Note: the PDK is modified. The flow below ran on ASAP7 with modified .lib files, in which the cells' delays, pin capacitances and power were randomly rescaled. The results are therefore not those of the original ASAP7. The other PDK files (.lef, .gds, wire RC) are unchanged.

[src/rtl/mux_nto1_pipe.sv]
// N-input select-and-register stage with valid/ready handshake and a 2-entry skid buffer.
// Optional feature macro: MUX_SEL_ERR_EN adds a sticky sel_err output for out-of-range selects.
module mux_nto1_pipe #(
    parameter int unsigned WIDTH = 32,
    parameter int unsigned N     = 8,
    parameter int unsigned SELW  = $clog2(N)
) (
    input  logic               clk,
    input  logic               rst_n,
    input  logic [N*WIDTH-1:0] in_bus,
    input  logic [SELW-1:0]    sel,
    input  logic               in_valid,
    output logic               in_ready,
    input  logic               flush,
    output logic [WIDTH-1:0]   out_data,
    output logic               out_valid,
    input  logic               out_ready
`ifdef MUX_SEL_ERR_EN
    ,
    output logic               sel_err
`endif
);

    // State encoding is {main_valid, skid_valid}; 2'b01 is unreachable.
    typedef enum logic [1:0] {
        ST_EMPTY = 2'b00,
        ST_ONE   = 2'b10,
        ST_FULL  = 2'b11
    } state_e;

    state_e           state_q, state_d;
    logic [WIDTH-1:0] main_q, main_d;
    logic [WIDTH-1:0] skid_q, skid_d;
    logic [WIDTH-1:0] sel_data_c;
    logic             accept_c;
    logic             pop_c;

    // Out-of-range selects fall through to zero.
    always_comb begin
        sel_data_c = '0;
        for (int unsigned k = 0; k < N; k++) begin
            if (sel == SELW'(k)) begin
                sel_data_c = in_bus[k*WIDTH +: WIDTH];
            end
        end
    end

    assign in_ready  = rst_n & ~state_q[0];
    assign out_valid = state_q[1];
    assign out_data  = main_q;
    assign accept_c  = in_valid & in_ready;
    assign pop_c     = out_valid & out_ready;

    always_ff @(posedge clk) begin
        if (!rst_n) begin
            state_q <= ST_EMPTY;
            main_q  <= '0;
            skid_q  <= '0;
        end else begin
            state_q <= state_d;
            main_q  <= main_d;
            skid_q  <= skid_d;
        end
    end

    always_comb begin
        state_d = state_q;
        main_d  = main_q;
        skid_d  = skid_q;
        if (flush) begin
            state_d = ST_EMPTY;
            main_d  = '0;
            skid_d  = '0;
        end else begin
            case (state_q)
                ST_EMPTY: begin
                    if (accept_c) begin
                        state_d = ST_ONE;
                        main_d  = sel_data_c;
                    end
                end
                ST_ONE: begin
                    if (accept_c && pop_c) begin
                        main_d = sel_data_c;
                    end else if (accept_c) begin
                        state_d = ST_FULL;
                        skid_d  = sel_data_c;
                    end else if (pop_c) begin
                        state_d = ST_EMPTY;
                    end
                end
                ST_FULL: begin
                    if (pop_c) begin
                        state_d = ST_ONE;
                        main_d  = skid_q;
                        skid_d  = '0;
                    end
                end
                default: begin
                    state_d = ST_EMPTY;
                    main_d  = '0;
                    skid_d  = '0;
                end
            endcase
        end
    end

`ifdef MUX_SEL_ERR_EN
    logic sel_err_q, sel_err_d;
    logic sel_oob_c;

    always_comb begin
        sel_oob_c = 1'b1;
        for (int unsigned k = 0; k < N; k++) begin
            if (sel == SELW'(k)) begin
                sel_oob_c = 1'b0;
            end
        end
    end

    // Sticky until reset; flush leaves it alone.
    assign sel_err_d = sel_err_q | (accept_c & sel_oob_c);

    always_ff @(posedge clk) begin
        if (!rst_n) begin
            sel_err_q <= 1'b0;
        end else begin
            sel_err_q <= sel_err_d;
        end
    end

    assign sel_err = sel_err_q;
`endif

endmodule

[config.mk]
export PLATFORM = asap7
export DESIGN_NAME = mux_nto1_pipe
export DESIGN_NICKNAME = d
export VERILOG_FILES = /design/src/rtl/mux_nto1_pipe.sv
export SDC_FILE = /design/constraint.sdc
export NUM_CORES = 1
export LEC_CHECK = 0
export BC_NLDM_LIB_FILES = /design/modified/asap7sc7p5t_AO_RVT_FF_nldm_211120.lib /design/modified/asap7sc7p5t_INVBUF_RVT_FF_nldm_220122.lib /design/modified/asap7sc7p5t_OA_RVT_FF_nldm_211120.lib /design/modified/asap7sc7p5t_SIMPLE_RVT_FF_nldm_211120.lib /design/modified/asap7sc7p5t_SEQ_RVT_FF_nldm_220123.lib
export BUFFER_PORTS_ARGS = -buffer_cell BUFx3_ASAP7_75t_R
export CORE_MARGIN = 1
export CORE_UTILIZATION = 50
export CORNER = BC
export DETAILED_ROUTE_END_ITERATION = 12
export PLACE_DENSITY = 0.95
export SLEW_MARGIN = 15
export SYNTH_ARGS = -nofsm -noshare
export SYNTH_HDL_FRONTEND = slang
export SYNTH_SLANG_ARGS = --single-unit
[constraint.sdc]
# times in ps, capacitances in fF
create_clock -name clk -period 620 [get_ports clk]
set_input_delay 186 -clock clk [delete_from_list [all_inputs] [get_ports clk]]
set_output_delay 186 -clock clk [all_outputs]
set_load 2 [all_outputs]
[asap7_excerpts/config.mk]
# Excerpt of asap7/config.mk
# A value set with ?= is a default, which the design's own settings replace.
export DONT_USE_CELLS          = *x1p*_ASAP7* *xp*_ASAP7*
export DONT_USE_CELLS          += SDF* ICG*
export MIN_ROUTING_LAYER       ?= M2
export MIN_CLK_ROUTING_LAYER   ?= M4
export MAX_ROUTING_LAYER       ?= M7
[asap7_excerpts/tech.lef]
# Excerpt of asap7/lef/asap7_tech_1x_201209.lef
LAYER M2
  TYPE ROUTING ;
  DIRECTION HORIZONTAL ;
  WIDTH 0.018 ;
  PITCH 0.045 0.036 ;
END M2
LAYER M3
  TYPE ROUTING ;
  DIRECTION VERTICAL ;
  PITCH 0.036 ;
  WIDTH 0.018 ;
END M3
LAYER M4
  TYPE ROUTING ;
  DIRECTION HORIZONTAL ;
  PITCH 0.048 ;
  WIDTH 0.024 ;
END M4
LAYER M5
  TYPE ROUTING ;
  DIRECTION VERTICAL ;
  PITCH 0.048 ;
  WIDTH 0.024 ;
END M5
LAYER M6
  TYPE ROUTING ;
  DIRECTION HORIZONTAL ;
  PITCH 0.064 ;
  WIDTH 0.032 ;
END M6
LAYER M7
  TYPE ROUTING ;
  DIRECTION VERTICAL ;
  PITCH 0.064 ;
  WIDTH 0.032 ;
  TYPE ROUTING ;
  DIRECTION VERTICAL ;
END M7
# Excerpt of asap7/lef/asap7sc7p5t_28_R_1x_220121a.lef
SITE asap7sc7p5t
  CLASS CORE ;
  SIZE 0.054 BY 0.270 ;
END asap7sc7p5t
[asap7_excerpts/setRC.tcl]
# Excerpt of asap7/setRC.tcl
# Resistance in kohm and capacitance in fF, per um of wire. Final timing uses extracted values instead.
set_layer_rc -layer M2 -resistance 4.62311E-02 -capacitance 1.84542E-01
set_layer_rc -layer M3 -resistance 3.63251E-02 -capacitance 1.53955E-01
set_layer_rc -layer M4 -resistance 2.03083E-02 -capacitance 1.89434E-01
set_layer_rc -layer M5 -resistance 1.93005E-02 -capacitance 1.71593E-01
set_layer_rc -layer M6 -resistance 1.18619E-02 -capacitance 1.76146E-01
set_layer_rc -layer M7 -resistance 1.25311E-02 -capacitance 1.47030E-01
set_wire_rc -signal -resistance 3.23151E-02 -capacitance 1.73323E-01
set_wire_rc -clock -resistance 5.13971E-02 -capacitance 1.44549E-01
[asap7_excerpts/modified/cells.lib]
/* modified .lib (not the original values) */
/* An excerpt, not the whole library; the values are the modified ones that the flow read. Cells:
   for some kinds of gate, the type with the most total area after synthesis of the first run. It
   also covers part of the worst setup path after synthesis of the first run. Some of that path's
   arcs have their delay table, with only the index points near the path's slews and loads. Further
   tables are examples, with their first few index points only. All files have the units and
   conditions of the first. Other cells, attributes and tables are omitted. */
/* /design/modified/asap7sc7p5t_AO_RVT_FF_nldm_211120.lib (modified) */
library (asap7sc7p5t_AO_RVT_FF_nldm_211120) {
  delay_model : table_lookup;
  capacitive_load_unit (1,ff);
  leakage_power_unit : "1pW";
  time_unit : "1ps";
  voltage_unit : "1V";
  nom_voltage : 0.77;
  lu_table_template (delay_template_7x7_x1) {
    variable_1 : input_net_transition;
    variable_2 : total_output_net_capacitance;
  }
  power_lut_template (power_template_7x7_x1) {
    variable_1 : input_transition_time;
    variable_2 : total_output_net_capacitance;
  }
  cell (AO32x1_ASAP7_75t_R) {
    area : 0.11664;
    leakage_power () {
      value : 137.784;
    }
    pin (Y) {
      direction : output;
      function : "(A1 * A2 * A3) + (B1 * B2)";
      max_capacitance : 46.08;
      timing () {
        related_pin : "A1";
        timing_sense : positive_unate;
        timing_type : combinational;
        cell_rise (delay_template_7x7_x1) {
          index_1 ("5, 10");
          index_2 ("0.72, 1.44");
          values ( \
            "15.6337, 18.1287", \
            "16.896, 19.3855" \
          );
        }
      }
      internal_power () {
        related_pin : "B2";
        when : "(!A1 * !A2 * !A3 * B1)";
        rise_power (power_template_7x7_x1) {
          index_1 ("5, 10, 20");
          index_2 ("0.72, 1.44, 2.88");
          values ( \
            "0.202998, 0.210383, 0.218763", \
            "0.197221, 0.20409, 0.212406", \
            "0.191571, 0.194075, 0.203529" \
          );
        }
      }
    }
    pin (A1) {
      direction : input;
      capacitance : 0.783866;
      rise_capacitance : 0.776957;
      fall_capacitance : 0.783866;
    }
    pin (A2) {
      direction : input;
      capacitance : 0.662329;
      rise_capacitance : 0.662329;
      fall_capacitance : 0.657607;
    }
    pin (A3) {
      direction : input;
      capacitance : 0.729602;
      rise_capacitance : 0.729602;
      fall_capacitance : 0.724503;
    }
    pin (B1) {
      direction : input;
      capacitance : 0.685132;
      rise_capacitance : 0.684074;
      fall_capacitance : 0.685132;
    }
    pin (B2) {
      direction : input;
      capacitance : 0.624755;
      rise_capacitance : 0.624755;
      fall_capacitance : 0.617517;
    }
  }
}
/* /design/modified/asap7sc7p5t_INVBUF_RVT_FF_nldm_220122.lib (modified) */
library (asap7sc7p5t_INVBUF_RVT_FF_nldm_211120) {
  lu_table_template (delay_template_7x7_x1) {
    variable_1 : input_net_transition;
    variable_2 : total_output_net_capacitance;
  }
  cell (BUFx2_ASAP7_75t_R) {
    area : 0.0729;
    leakage_power () {
      value : 102.635;
    }
    pin (Y) {
      direction : output;
      function : "A";
      max_capacitance : 92.16;
      timing () {
        related_pin : "A";
        timing_sense : positive_unate;
        timing_type : combinational;
        cell_rise (delay_template_7x7_x1) {
          index_1 ("5, 10");
          index_2 ("2.88, 5.76, 11.52");
          values ( \
            "18.7808, 23.8662, 33.4886", \
            "20.6856, 25.774, 35.3947" \
          );
        }
      }
    }
    pin (A) {
      direction : input;
      capacitance : 0.640517;
      rise_capacitance : 0.640517;
      fall_capacitance : 0.640144;
    }
  }
  cell (INVx1_ASAP7_75t_R) {
    area : 0.04374;
    leakage_power () {
      value : 59.6876;
    }
    pin (Y) {
      direction : output;
      function : "!A";
      max_capacitance : 46.08;
      timing () {
        related_pin : "A";
        timing_sense : negative_unate;
        timing_type : combinational;
        cell_rise (delay_template_7x7_x1) {
          index_1 ("5, 10, 20");
          index_2 ("0.72, 1.44");
          values ( \
            "4.94214, 6.82132", \
            "6.34855, 8.42151", \
            "8.33889, 11.0924" \
          );
        }
      }
    }
    pin (A) {
      direction : input;
      capacitance : 0.902505;
      rise_capacitance : 0.902455;
      fall_capacitance : 0.902505;
    }
  }
}
/* /design/modified/asap7sc7p5t_OA_RVT_FF_nldm_211120.lib (modified) */
library (asap7sc7p5t_OA_RVT_FF_nldm_211120) {
  lu_table_template (delay_template_7x7_x1) {
    variable_1 : input_net_transition;
    variable_2 : total_output_net_capacitance;
  }
  cell (OAI21x1_ASAP7_75t_R) {
    area : 0.11664;
    leakage_power () {
      value : 152.93;
    }
    pin (Y) {
      direction : output;
      function : "(!A1 * !A2) + (!B)";
      max_capacitance : 46.08;
      timing () {
        related_pin : "A1";
        timing_sense : negative_unate;
        timing_type : combinational;
        cell_rise (delay_template_7x7_x1) {
          index_1 ("5, 10");
          index_2 ("0.72, 1.44, 2.88");
          values ( \
            "8.38651, 10.494, 14.5717", \
            "10.0425, 12.1169, 16.2071" \
          );
        }
      }
    }
    pin (A1) {
      direction : input;
      capacitance : 1.40031;
      rise_capacitance : 1.40031;
      fall_capacitance : 1.38416;
    }
    pin (A2) {
      direction : input;
      capacitance : 1.21918;
      rise_capacitance : 1.2177;
      fall_capacitance : 1.21918;
    }
    pin (B) {
      direction : input;
      capacitance : 1.55815;
      rise_capacitance : 1.55745;
      fall_capacitance : 1.55815;
    }
  }
}
/* /design/modified/asap7sc7p5t_SIMPLE_RVT_FF_nldm_211120.lib (modified) */
library (asap7sc7p5t_SIMPLE_RVT_FF_nldm_250407) {
  lu_table_template (delay_template_7x7) {
    variable_1 : input_net_transition;
    variable_2 : total_output_net_capacitance;
  }
  power_lut_template (power_template_7x7) {
    variable_1 : input_transition_time;
    variable_2 : total_output_net_capacitance;
  }
  cell (AND2x2_ASAP7_75t_R) {
    area : 0.08748;
    cell_leakage_power : 114.237;
    leakage_power () {
      value : 114.237;
    }
    pin (Y) {
      direction : output;
      function : "(A * B)";
      max_capacitance : 92.16;
      timing () {
        related_pin : "B";
        timing_sense : positive_unate;
        timing_type : combinational;
        cell_rise (delay_template_7x7) {
          index_1 ("20, 40");
          index_2 ("1.44, 2.88, 5.76");
          values ( \
            "23.5292, 26.6782, 32.1618", \
            "27.972, 31.1846, 36.7319" \
          );
        }
      }
      internal_power () {
        related_pin : "B";
        rise_power (power_template_7x7) {
          index_1 ("5, 10");
          index_2 ("1.44, 2.88");
          values ( \
            "0.918184, 0.948845", \
            "0.9043, 0.931101" \
          );
        }
      }
    }
    pin (A) {
      direction : input;
      capacitance : 0.803048;
      rise_capacitance : 0.803048;
      fall_capacitance : 0.787015;
    }
    pin (B) {
      direction : input;
      capacitance : 0.819356;
      rise_capacitance : 0.818117;
      fall_capacitance : 0.819356;
    }
  }
  cell (NAND2x1_ASAP7_75t_R) {
    area : 0.08748;
    cell_leakage_power : 86.8971;
    leakage_power () {
      value : 86.8971;
    }
    pin (Y) {
      direction : output;
      function : "(!A) + (!B)";
      max_capacitance : 46.08;
      timing () {
        related_pin : "A";
        timing_sense : negative_unate;
        timing_type : combinational;
        cell_rise (delay_template_7x7) {
          index_1 ("5, 10, 20");
          index_2 ("0.72, 1.44");
          values ( \
            "8.68553, 10.9281", \
            "10.5213, 12.7772", \
            "13.7696, 16.4538" \
          );
        }
      }
    }
    pin (A) {
      direction : input;
      capacitance : 1.44583;
      rise_capacitance : 1.44583;
      fall_capacitance : 1.40072;
    }
    pin (B) {
      direction : input;
      capacitance : 1.44794;
      rise_capacitance : 1.44578;
      fall_capacitance : 1.44794;
    }
  }
  cell (NOR2x1_ASAP7_75t_R) {
    area : 0.08748;
    cell_leakage_power : 71.103;
    leakage_power () {
      value : 71.103;
    }
    pin (Y) {
      direction : output;
      function : "(!A * !B)";
      max_capacitance : 46.08;
      timing () {
        related_pin : "A";
        timing_sense : negative_unate;
        timing_type : combinational;
        cell_rise (delay_template_7x7) {
          index_1 ("5, 10, 20");
          index_2 ("0.72, 1.44");
          values ( \
            "6.72714, 8.60009", \
            "7.93548, 9.86821", \
            "9.49221, 11.7966" \
          );
        }
      }
    }
    pin (A) {
      direction : input;
      capacitance : 1.50343;
      rise_capacitance : 1.4528;
      fall_capacitance : 1.50343;
    }
    pin (B) {
      direction : input;
      capacitance : 1.52378;
      rise_capacitance : 1.52378;
      fall_capacitance : 1.52108;
    }
  }
  cell (OR3x1_ASAP7_75t_R) {
    area : 0.08748;
    cell_leakage_power : 107.754;
    leakage_power () {
      value : 107.754;
    }
    pin (Y) {
      direction : output;
      function : "(A) + (B) + (C)";
      max_capacitance : 46.08;
      timing () {
        related_pin : "A";
        timing_sense : positive_unate;
        timing_type : combinational;
        cell_rise (delay_template_7x7) {
          index_1 ("5, 10");
          index_2 ("0.72, 1.44, 2.88");
          values ( \
            "12.1823, 14.7206, 19.4783", \
            "13.8985, 16.44, 21.2068" \
          );
        }
      }
    }
    pin (A) {
      direction : input;
      capacitance : 0.777897;
      rise_capacitance : 0.777897;
      fall_capacitance : 0.776436;
    }
    pin (B) {
      direction : input;
      capacitance : 0.729693;
      rise_capacitance : 0.715737;
      fall_capacitance : 0.729693;
    }
    pin (C) {
      direction : input;
      capacitance : 0.769059;
      rise_capacitance : 0.753464;
      fall_capacitance : 0.769059;
    }
  }
}
/* /design/modified/asap7sc7p5t_SEQ_RVT_FF_nldm_220123.lib (modified) */
library (asap7sc7p5t_SEQ_RVT_FF_nldm_220123) {
  lu_table_template (delay_template_7x7) {
    variable_1 : input_net_transition;
    variable_2 : total_output_net_capacitance;
  }
  power_lut_template (passive_power_template_7x1) {
    variable_1 : input_transition_time;
  }
  cell (DFFHQNx1_ASAP7_75t_R) {
    area : 0.2916;
    leakage_power () {
      value : 241.117;
    }
    pin (QN) {
      direction : output;
      function : "IQN";
      max_capacitance : 46.08;
      timing () {
        related_pin : "CLK";
        timing_sense : non_unate;
        timing_type : rising_edge;
        cell_rise (delay_template_7x7) {
          index_1 ("5, 10, 20");
          index_2 ("0.72, 1.44");
          values ( \
            "37.8055, 41.5365", \
            "39.5671, 43.2536", \
            "42.4387, 46.172" \
          );
        }
      }
    }
    pin (CLK) {
      direction : input;
      capacitance : 0.631632;
      rise_capacitance : 0.626113;
      fall_capacitance : 0.631632;
      internal_power () {
        when : "(!D * !QN)";
        fall_power (passive_power_template_7x1) {
          index_1 ("5, 10");
          values ( \
            "1.1387, 1.12951" \
          );
        }
      }
    }
    pin (D) {
      direction : input;
      capacitance : 0.751833;
      rise_capacitance : 0.751833;
      fall_capacitance : 0.7493;
    }
    ff (IQN,IQNN) {
      clocked_on : "CLK";
      next_state : "!D";
    }
  }
}
The following results are with the modified .lib, not the original.
The excerpt's cells in the synthesized netlist of the first run

Cells by type:

| cell             | number | total area (sq um) |
|---|---|---|
| DFFHQNx1         | 66     | 19.246 |
| AO32x1           | 90     | 10.498 |
| AND2x2           | 67     | 5.861 |
| BUFx2            | 47     | 3.426 |
| INVx1            | 63     | 2.756 |
| NOR2x1           | 31     | 2.712 |
| OR3x1            | 19     | 1.662 |
| OAI21x1          | 6      | 0.700 |
| NAND2x1          | 3      | 0.262 |
| other types (21) | 208    | 23.809 |
| total            | 600    | 70.932 |

Slew, load and delay along the worst setup path after synthesis of the first run

Ideal clock, no wire load.

Path type: input -> output
Arrival at the input port: 186.0 ps

Arc by arc:

| cell   | pins   | edges        | input transition (ps) | fanout | load (fF) | arc delay (ps) |
|---|---|---|---|---|---|---|
| BUFx2  | A to Y | rise to rise | 0.0                   | 6      | 6.29      | 22.8 |
| AND2x2 | B to Y | rise to rise | 26.7                  | 1      | 2.00      | 26.2 |

Data arrival time: 235.1 ps
Data required time: 434.0 ps
Setup slack: 198.9 ps

The following results are with the modified .lib, not the original.
==> flow_metrics.env, run 1 <==
export IMPL_routed_wl_mm=2.51
export IMPL_hp_class="reg2reg"
export IMPL_multiInputGateArea_um2=43.8
export IMPL_rsz0062_at_grt="false"
export IMPL_critPathRequiredTime_ps=434
export IMPL_layout_nets=1116
export IMPL_start_util_pct=51.4
export IMPL_power_frac_comb_pct=30.4
export IMPL_antenna_left=0
export IMPL_setup_worst_path_start_class="primary input"
export IMPL_crit_fanout=6
export IMPL_power_frac_seq_pct=47.6
export IMPL_cts_root_buf="BUFx4"
export IMPL_ys_types=30
export IMPL_reg2reg_depth=4
export IMPL_final_area_um2=96.7
export IMPL_synth_flop_cell="DFFHQNx1"
export IMPL_setup_violations=0
export IMPL_hold_viol_final=0
export IMPL_crit_path_end_kind="output port"
export IMPL_cts_resized_gates=0
export IMPL_status="complete, no violations"
export IMPL_drc=0
export IMPL_hold_end="skid_q[13]$_SDFFE_PP0P_"
export IMPL_drt_pass1_iter_count=4
export IMPL_h_tree_depth=3
export IMPL_timing_fmax_mhz=2320
export IMPL_finalCriticalPeriod_ps=432
export IMPL_power_density_nw_per_um2=5550
export IMPL_grt_total_usage_pct=15.3
export IMPL_syn_area_per_cell_um2=0.118
export IMPL_routabilityCongestion=0.608
export IMPL_async_reset_ff_share_pct=0
export IMPL_maxSlewViolCount=0
export IMPL_ys_seq_area_share_pct=27.1
export IMPL_fin_crit_sh_pct=69.6
export IMPL_skew_ps=3.86
export IMPL_setup_ws_ps=188
export IMPL_avgViaCountPerCell=8.20
export IMPL_drv_cap=0
export IMPL_slew_headroom_pct=26.2
export IMPL_m4_length_um=520
export IMPL_antennaDiodeCount=0
export IMPL_placed_cell_area_um2=94.8
export IMPL_wire_per_inst_um=2.66
export IMPL_hold_start="skid_q[13]$_SDFFE_PP0P_"
export IMPL_cts_sinks=66
export IMPL_die_y_um=13.9
export IMPL_syn_instance_count=600
export IMPL_clock_path_buffers=2
export IMPL_hpwl_mm=1.97
export IMPL_overflow=0
export IMPL_die_area_um2=193
export IMPL_p_sw_share_pct=24.9
export IMPL_cts_tree="done"
export IMPL_syn_to_final_growth_pct=36.4
export IMPL_intPower_uw=403
export IMPL_grt_start_max_net_pins=61
export IMPL_portBuffers=297
export IMPL_yosys_register_bits=66
export IMPL_routedLengthm2_um=661
export IMPL_core_area_um2=138
export IMPL_switchingPower_uw=134
export IMPL_pre_cts_ws_ps=139
export IMPL_p_clk_share_pct=22.0
export IMPL_vias=7734
export IMPL_final_common_cell="BUFx3"
export IMPL_drtIter0Drc=309
export IMPL_synth_nets=864
export IMPL_path_class="in2out"
export IMPL_die_w_um=13.9
export IMPL_fin_tns_setup_ps=0
export IMPL_grt_pass1_vias=6957
export IMPL_holdPathStages=1
export IMPL_clkLatencyLatePin_ps=60
export IMPL_critPathArrivalTime_ps=246
export IMPL_reg2reg_slack_ps=311
export IMPL_postCtsSetupBuffers=0
export IMPL_r2r_end="out_data[17]$_SDFFE_PP0P_"
export IMPL_regArea_um2=19.2
export IMPL_cts_hold_buf=0
export IMPL_most_common_layout_cells="BUFx3 (301), AO32x1 (90), AND2x2 (67)"
export IMPL_cts_buffers=9
export IMPL_whs_ps=41.6
export IMPL_clkTransAtPathRegs_ps=22
export IMPL_core_rowCount=43
export IMPL_syn_area_um2=70.9
export IMPL_route_m3_wl_mm=1.09
export IMPL_drive_gt1_share_pct=49.0
export IMPL_max_slew_worst_pin_slew_ps=236
export IMPL_finalPower_uw=537
export IMPL_fill_cells=705
export IMPL_synth_warnings=1
export IMPL_crit_reg2reg_launch="state_q[0]$_SDFFE_PP0P_"
export IMPL_peakVddDrop_uv=1650
export IMPL_ios=298
export IMPL_grt_pass1_wl_mm=3.70
export IMPL_p_leak_uw=0.0901
metal layers:
metal / global-route usage [%] / up-vias
M5: 7.79 / 2
M1: - / 2808
M6: 0 / 0
M3: 28.7 / 948
M7: 0 / -
M2: 30.0 / 3762
M4: 9.27 / 214
synthesized netlist by cell type, types with 4 or more instances:
master | n | area (um^2)
OR2x2 | 6 | 0.525
NOR2x1 | 31 | 2.71
AO221x1 | 45 | 6.56
AO32x1 | 90 | 10.5
BUFx3 | 11 | 0.962
AND2x2 | 67 | 5.86
OA211x2 | 5 | 0.583
AO22x1 | 17 | 2.23
INVx1 | 63 | 2.76
BUFx2 | 47 | 3.43
OAI21x1 | 6 | 0.700
AND3x1 | 35 | 3.06
AO21x1 | 39 | 3.41
OR4x1 | 11 | 1.12
DFFHQNx1 | 66 | 19.2
AND2x4 | 4 | 0.583
AO222x2 | 8 | 1.40
OR3x1 | 19 | 1.66
registers in the layout (all words and copies together), names as in the netlist:
name and cells:
out_data 32, skid_q 32, state_q 2
cells by family (layout without fill, tap and decap cells):
group	after synthesis	in the layout	share of synthesized area, %
AO/OA/AOI/OAI	221	221	37.8
AND/OR/NAND/NOR	185	185	24.0
buffers and inverters	128	385	11.1
flip-flops	66	66	27.1
stage by stage:
stage	std cells	util (%)
after global placement	925	68.8
after CTS	941	69.9
after global routing	943	70.1
final	943	70.1
after floorplan	600	-
after detailed placement	925	68.8
power by group through the flow:
stage | sequential [uW] | clock [uW] | combinational (uW)
final | 255 | 118 | 163
after global routing | 256 | 123 | 167
after CTS | 256 | 117 | 161
after detailed placement | 266 | 0 | 161
after global placement | 266 | 0 | 160
after floorplan | 266 | 0 | 99.9
worst max-delay path: stages:
cell    delay, ps
BUFx3          19
AND2x2         22
BUFx3          18
how the worst max path moves through the flow:
stage | startpoint | to | slack (ps) | cells after the start
after detailed placement | sel[0] | skid_q[21]$_SDFFE_PP0P_ | 139 | 6
after global routing | rst_n | in_ready | 187 | 3
after floorplan | rst_n | in_ready | 199 | 2
final | rst_n | in_ready | 188 | 3
after global placement | sel[0] | skid_q[5]$_SDFFE_PP0P_ | 141 | 6
after CTS | rst_n | in_ready | 188 | 3
layout make-up:
class / count / share of cell area (%)
clock buffers: 14 / 1.46
clock inverters: 2 / 0.121
inverters: 66 / 3.03
multi-input cells: 406 / 45.3
flip-flops and latches: 66 / 19.9
well taps: 86 / 2.59
repair buffers: 303 / 27.6
Note: power is estimated with default switching activity, not from simulation.
==> run 2, diff against run 1 <==
--- a/config.mk
+++ b/config.mk
@@ -8,10 +8,10 @@
 export BC_NLDM_LIB_FILES = /design/modified/asap7sc7p5t_AO_RVT_FF_nldm_211120.lib /design/modified/asap7sc7p5t_INVBUF_RVT_FF_nldm_220122.lib /design/modified/asap7sc7p5t_OA_RVT_FF_nldm_211120.lib /design/modified/asap7sc7p5t_SIMPLE_RVT_FF_nldm_211120.lib /design/modified/asap7sc7p5t_SEQ_RVT_FF_nldm_220123.lib
 export BUFFER_PORTS_ARGS = -buffer_cell BUFx3_ASAP7_75t_R
 export CORE_MARGIN = 1
-export CORE_UTILIZATION = 50
+export CORE_UTILIZATION = 48
 export CORNER = BC
 export DETAILED_ROUTE_END_ITERATION = 12
-export PLACE_DENSITY = 0.95
+export PLACE_DENSITY = 0.92
 export SLEW_MARGIN = 15
 export SYNTH_ARGS = -nofsm -noshare
 export SYNTH_HDL_FRONTEND = slang
==> constraint.sdc (replaced) <==
# times in ps, capacitances in fF
create_clock -name clk -period 445 [get_ports clk]
set_input_delay 133.5 -clock clk [delete_from_list [all_inputs] [get_ports clk]]
set_output_delay 133.5 -clock clk [all_outputs]
set_load 2 [all_outputs]
The following results are with the modified .lib, not the original.
==> run 2 against run 1 <==
  * Wire length rose by 0.56%
  * Setup slack got worse by 79 ps
  * Critical path depth fell by 1
  * First-iteration DRC count fell by 6.5%
  * Combinational power rose by 40%
  * Via count fell by 0.39%
  * Hold slack improved by 0.88 ps
  * Sequential share of layout area fell by 0.18 points
  * Power rose by 43%
  * Flip-flop and latch count did not move
  * Critical path type is now reg2out
  * Critical endpoint unchanged
==> flow_metrics.env, run 2 (synthesis results as in run 1) <==
export IMPL_finalPower_uw=767
export IMPL_portBuffers=297
export IMPL_status="complete, no violations"
export IMPL_hpwl_mm=2.03
export IMPL_overflow=0
export IMPL_cts_tree="done"
export IMPL_maxSlewViolCount=0
export IMPL_routed_wl_mm=2.52
export IMPL_avgViaCountPerCell=8.08
export IMPL_final_area_um2=97.6
export IMPL_clkLatencyLatePin_ps=61
export IMPL_postCtsSetupBuffers=0
export IMPL_cts_sinks=66
export IMPL_final_common_cell="BUFx3"
export IMPL_critPathRequiredTime_ps=312
export IMPL_fin_tns_setup_ps=0
export IMPL_p_leak_uw=0.0912
export IMPL_timing_fmax_mhz=2980
export IMPL_max_slew_worst_pin_slew_ps=180
export IMPL_power_density_nw_per_um2=7860
export IMPL_crit_fanout=11
export IMPL_crit_path_end_kind="output port"
export IMPL_drv_cap=0
export IMPL_layout_cells_non_filler=953
export IMPL_peakVddDrop_uv=2300
export IMPL_cts_root_buf="BUFx4"
export IMPL_h_tree_depth=3
export IMPL_rsz0062_at_grt="false"
export IMPL_core_area_um2=144
export IMPL_critPathArrivalTime_ps=203
export IMPL_path_class="reg2out"
export IMPL_setup_violations=0
export IMPL_layout_nets=1124
export IMPL_grt_total_usage_pct=15.0
export IMPL_setup_worst_path_start_class="register"
export IMPL_finalCriticalPeriod_ps=336
export IMPL_cts_resized_gates=0
export IMPL_grt_start_max_net_pins=59
export IMPL_antenna_left=0
export IMPL_slew_headroom_pct=43.9
export IMPL_ios=298
export IMPL_hp_class="reg2reg"
export IMPL_grt_pass1_vias=7139
export IMPL_most_common_layout_cells="BUFx3 (309), AO32x1 (90), AND2x2 (67)"
export IMPL_final_util_pct=67.9
export IMPL_cts_hold_buf=0
export IMPL_drtIter0Drc=289
export IMPL_die_y_um=14.2
export IMPL_routabilityCongestion=0.595
export IMPL_clkTransAtPathRegs_ps=24
export IMPL_hold_viol_final=0
export IMPL_clock_path_buffers=2
export IMPL_skew_ps=4.85
export IMPL_wire_per_inst_um=2.64
export IMPL_start_util_pct=49.4
export IMPL_fin_crit_sh_pct=75.5
export IMPL_dp_cells=937
export IMPL_vias=7704
export IMPL_fill_cells=734
export IMPL_drt_pass1_iter_count=5
export IMPL_core_rowCount=44
export IMPL_drc=0
export IMPL_drive_gt1_share_pct=49.5
export IMPL_die_w_um=14.2
export IMPL_cts_buffers=9
export IMPL_antennaDiodeCount=0
export IMPL_grt_pass1_wl_mm=3.69
export IMPL_syn_to_final_growth_pct=37.6
export IMPL_die_area_um2=200
export IMPL_placed_cell_area_um2=95.9
run 2: changes by cell type in the layout (fill, tap and decap cells not counted):
cell / previous run / this run
BUFx24: 0 / 1
BUFx6f: 1 / 2
INVx3: 0 / 1
INVx2: 5 / 7
BUFx10: 1 / 0
BUFx4f: 3 / 0
BUFx3: 301 / 309
BUFx2: 2 / 1
run 2: worst paths after layout:
path,cells after the start,slack (ps),to,from
hold reg to reg,1,42,skid_q[13]$_SDFFE_PP0P_,skid_q[13]$_SDFFE_PP0P_
setup reg to reg,4,163,out_data[31]$_SDFFE_PP0P_,state_q[0]$_SDFFE_PP0P_
setup / recovery,2,109,in_ready,state_q[0]$_SDFFE_PP0P_
hold / removal,1,42,skid_q[13]$_SDFFE_PP0P_,skid_q[13]$_SDFFE_PP0P_
run 2: cell type report:
cell class	count	area [um^2]	share of cell area [%]
flip-flops and latches	66	19.2	19.7
repair buffers	311	27.3	28.0
well taps	88	2.57	2.63
multi-input cells	406	43.8	44.9
clock buffers	11	1.43	1.46
clock inverters	5	0.306	0.314
inverters	66	2.93	3.00
run 2: critical path: stages (launching register included):
cell,delay [ps]
DFFHQNx1,82
AND2x2,40
BUFx3,18
run 2: power by group:
| group | leakage (uW) | switching (uW) | internal [uW] |
|---|---|---|---|
| clock | 0.00173 | 97.6 | 85.8 |
| sequential | 0.0174 | 1.86 | 354 |
| combinational | 0.0721 | 93.2 | 135 |
run 2: layer usage:
metal,wire [um],track usage (%),up-vias,share of wire (%)
M1,-,-,2824,-
M2,698,30.2,3776,28
M4,510,9.28,181,20
M6,0,0,0,0
M7,0,0,-,0
M3,1090,28.0,923,43
M5,220,6.54,0,8.7
run 2: stage by stage:
stage	hold WS, ps	setup WS [ps]
after global routing	42.8	104
after floorplan	39.6	129
after CTS	41.9	109
after global placement	40.6	72.0
after detailed placement	40.9	69.3
final	42.5	109
==> run 3, diff against run 2 <==
--- a/config.mk
+++ b/config.mk
@@ -5,10 +5,11 @@
 export SDC_FILE = /design/constraint.sdc
 export NUM_CORES = 1
 export LEC_CHECK = 0
+export ABC_AREA = 1
 export BC_NLDM_LIB_FILES = /design/modified/asap7sc7p5t_AO_RVT_FF_nldm_211120.lib /design/modified/asap7sc7p5t_INVBUF_RVT_FF_nldm_220122.lib /design/modified/asap7sc7p5t_OA_RVT_FF_nldm_211120.lib /design/modified/asap7sc7p5t_SIMPLE_RVT_FF_nldm_211120.lib /design/modified/asap7sc7p5t_SEQ_RVT_FF_nldm_220123.lib
 export BUFFER_PORTS_ARGS = -buffer_cell BUFx3_ASAP7_75t_R
 export CORE_MARGIN = 1
-export CORE_UTILIZATION = 48
+export CORE_UTILIZATION = 50
 export CORNER = BC
 export DETAILED_ROUTE_END_ITERATION = 12
 export PLACE_DENSITY = 0.92
==> constraint.sdc (replaced) <==
# times in ps, capacitances in fF
create_clock -name clk -period 350 [get_ports clk]
set_input_delay 105 -clock clk [delete_from_list [all_inputs] [get_ports clk]]
set_output_delay 105 -clock clk [all_outputs]
set_load 2 [all_outputs]
The following results are with the modified .lib, not the original.
==> run 3 against run 2 <==
  * Die area increased by 9.6%
  * Synthesized cell count increased by 6.8%
  * Combinational power increased by 50%
  * Hold slack improved by 9.2 ps
  * Flip-flop and latch count unchanged
  * Synthesized area increased by 16%
  * Power increased by 31%
  * Clock power increased by 13%
  * Critical path depth increased by 1
==> flow_metrics.env, run 3 <==
export IMPL_yosys_register_bits=66
export IMPL_cts_sinks=66
export IMPL_finalCriticalPeriod_ps=291
export IMPL_die_y_um=14.8
export IMPL_cts_resized_gates=0
export IMPL_intPower_uw=698
export IMPL_hpwl_mm=1.92
export IMPL_routed_wl_mm=2.39
export IMPL_ios=298
export IMPL_ys_types=25
export IMPL_core_area_um2=162
export IMPL_final_area_um2=110
export IMPL_yosysMostFrequentCell="AOI22x1"
export IMPL_layout_nets=1198
export IMPL_drv_cap=0
export IMPL_skew_ps=3.66
export IMPL_critPathSlowestCell="DFFHQNx2"
export IMPL_synth_commonest_cells="AOI22x1 (125), NAND2x1 (93), INVx1 (76)"
export IMPL_vias=7529
export IMPL_syn_area_per_cell_um2=0.128
export IMPL_max_slew_worst_pin_slew_ps=167
export IMPL_ys_top_cells_by_area="DFFHQNx1 (23%), AOI22x1 (22%), NAND2x1 (9.9%)"
export IMPL_ys_seq_area_share_pct=23.4
export IMPL_wire_per_inst_um=2.31
export IMPL_cts_buffers=9
export IMPL_core_rowCount=47
export IMPL_synth_flop_cell="DFFHQNx1"
export IMPL_critPathMaxStageDelay_ps=62
export IMPL_crit_path_end_kind="output port"
export IMPL_cts_tree="done"
export IMPL_dp_cells=1017
export IMPL_most_common_layout_cells="BUFx3 (313), AOI22x1 (125), NAND2x1 (93)"
export IMPL_critPathArrivalTime_ps=186
export IMPL_clock_path_buffers=2
export IMPL_avgViaCountPerCell=7.29
export IMPL_fin_crit_sh_pct=83.2
export IMPL_final_util_pct=67.7
export IMPL_grt_pass1_wl_mm=3.59
export IMPL_grt_pass1_vias=7352
export IMPL_async_reset_ff_share_pct=0
export IMPL_setup_violations=0
export IMPL_hp_class="reg2reg"
export IMPL_routabilityCongestion=0.572
export IMPL_switchingPower_uw=306
export IMPL_drc=0
export IMPL_cts_hold_buf=0
export IMPL_power_density_nw_per_um2=9170
export IMPL_antennaDiodeCount=0
export IMPL_syn_instance_count=641
export IMPL_fin_tns_setup_ps=0
export IMPL_drtIter0Drc=146
export IMPL_peakVddDrop_uv=2720
export IMPL_maxSlewViolCount=0
export IMPL_start_util_pct=50.8
export IMPL_syn_area_um2=82.2
export IMPL_postCtsSetupBuffers=0
export IMPL_cts_root_buf="BUFx4"
export IMPL_synth_nets=905
export IMPL_synth_area_leader_cell="DFFHQNx1"
export IMPL_clkTransAtPathRegs_ps=23
export IMPL_crit_fanout=5
export IMPL_portBuffers=297
export IMPL_placed_cell_area_um2=108
export IMPL_die_area_um2=220
export IMPL_whs_ps=51.6
export IMPL_setup_worst_path_start_class="register"
export IMPL_hold_viol_final=0
export IMPL_grt_start_max_net_pins=33
export IMPL_timing_fmax_mhz=3440
export IMPL_p_clk_share_pct=20.6
export IMPL_clkLatencyLatePin_ps=62
export IMPL_power_frac_seq_pct=45.4
export IMPL_die_w_um=14.8
export IMPL_drt_pass1_iter_count=4
export IMPL_rsz0062_at_grt="false"
export IMPL_syn_to_final_growth_pct=33.3
export IMPL_p_leak_uw=0.107
export IMPL_grt_total_usage_pct=13.2
export IMPL_netlist_area_leader_share_pct=23.4
export IMPL_path_class="reg2out"
export IMPL_antenna_left=0
export IMPL_power_frac_comb_pct=34.0
export IMPL_p_sw_share_pct=30.5
export IMPL_drive_gt1_share_pct=43.5
export IMPL_slew_headroom_pct=47.8
export IMPL_overflow=0
export IMPL_h_tree_depth=3
export IMPL_layout_cells_non_filler=1033
export IMPL_status="complete, no violations"
export IMPL_final_common_cell="BUFx3"
export IMPL_crit_chain="INVx1 -> NOR2x1 -> BUFx3"
export IMPL_synth_warnings=1
export IMPL_critPathRequiredTime_ps=245
## run 3: cell count changes after synthesis, sizes merged, moves of 32 or more
cell   before  now
OA21        3   35
AOI22       0  125
AO221      45    0
AND2       71    2
NAND2       3   98
AND3       35    1
OAI21       6   62
AO32       90    0
AOI21       3   64
## run 3: worst max-delay path: cells and delay by family (launching register included)
kind | cells | cell delay [ps]
buffers and inverters | 2 | 47
DFF | 1 | 62
and+or+nand+nor | 1 | 14
## run 3: power by group through the flow
stage               Sequential (uW)  Combinational (uW)  Clock (uW)
finish                          455                 342         207
global route                    456                 352         216
CTS                             455                 341         209
detailed placement              474                 341           0
global placement                474                 338           0
floorplan                       473                 206           0
## run 3: layout make-up
type | instances | area [um^2]
repair buffers | 333 | 30.3
inverters | 80 | 3.66
well taps | 94 | 2.74
fillers | 847 | 52.2
multi-input cells | 444 | 52.1
clock buffers | 11 | 1.15
flip-flops and latches | 66 | 19.3
clock inverters | 5 | 0.321
## run 3: path summary, 6_finish.rpt
kind / depth (start not counted) / slack, ps / from / endpoint
worst max-delay path: 3 / 59 / state_q[0]$_SDFFE_PP0P_ / in_ready
worst min-delay path: 2 / 52 / out_data[5]$_SDFFE_PP0P_ / out_data[5]$_SDFFE_PP0P_
worst max register to register: 6 / 108 / state_q[1]$_SDFFE_PP0P_ / skid_q[11]$_SDFFE_PP0P_
worst min register to register: 2 / 52 / out_data[5]$_SDFFE_PP0P_ / out_data[5]$_SDFFE_PP0P_
## run 3: metrics by stage
| step | setup WS (ps) | total power (uW) |
|---|---|---|
| after floorplan | 82.0 | 679 |
| after global placement | 34.2 | 812 |
| after detailed placement | 32.5 | 814 |
| after CTS | 57.0 | 1010 |
| after global routing | 50.3 | 1020 |
| final | 59.0 | 1000 |
## run 3: metal layers
metal	wire (um)	part of all wire (%)	GRT usage, %
M7	0	0	0
M6	0	0	0
M5	198	8.3	5.93
M4	369	15	5.66
M3	1100	46	25.7
M2	721	30	27.3
## run 3: cells by family after synthesis
logic type | Yosys count | share of synthesized area [%]
compound gates | 321 | 48.5
buf+inv | 131 | 13.1
flops | 66 | 23.4
simple gates | 123 | 14.9
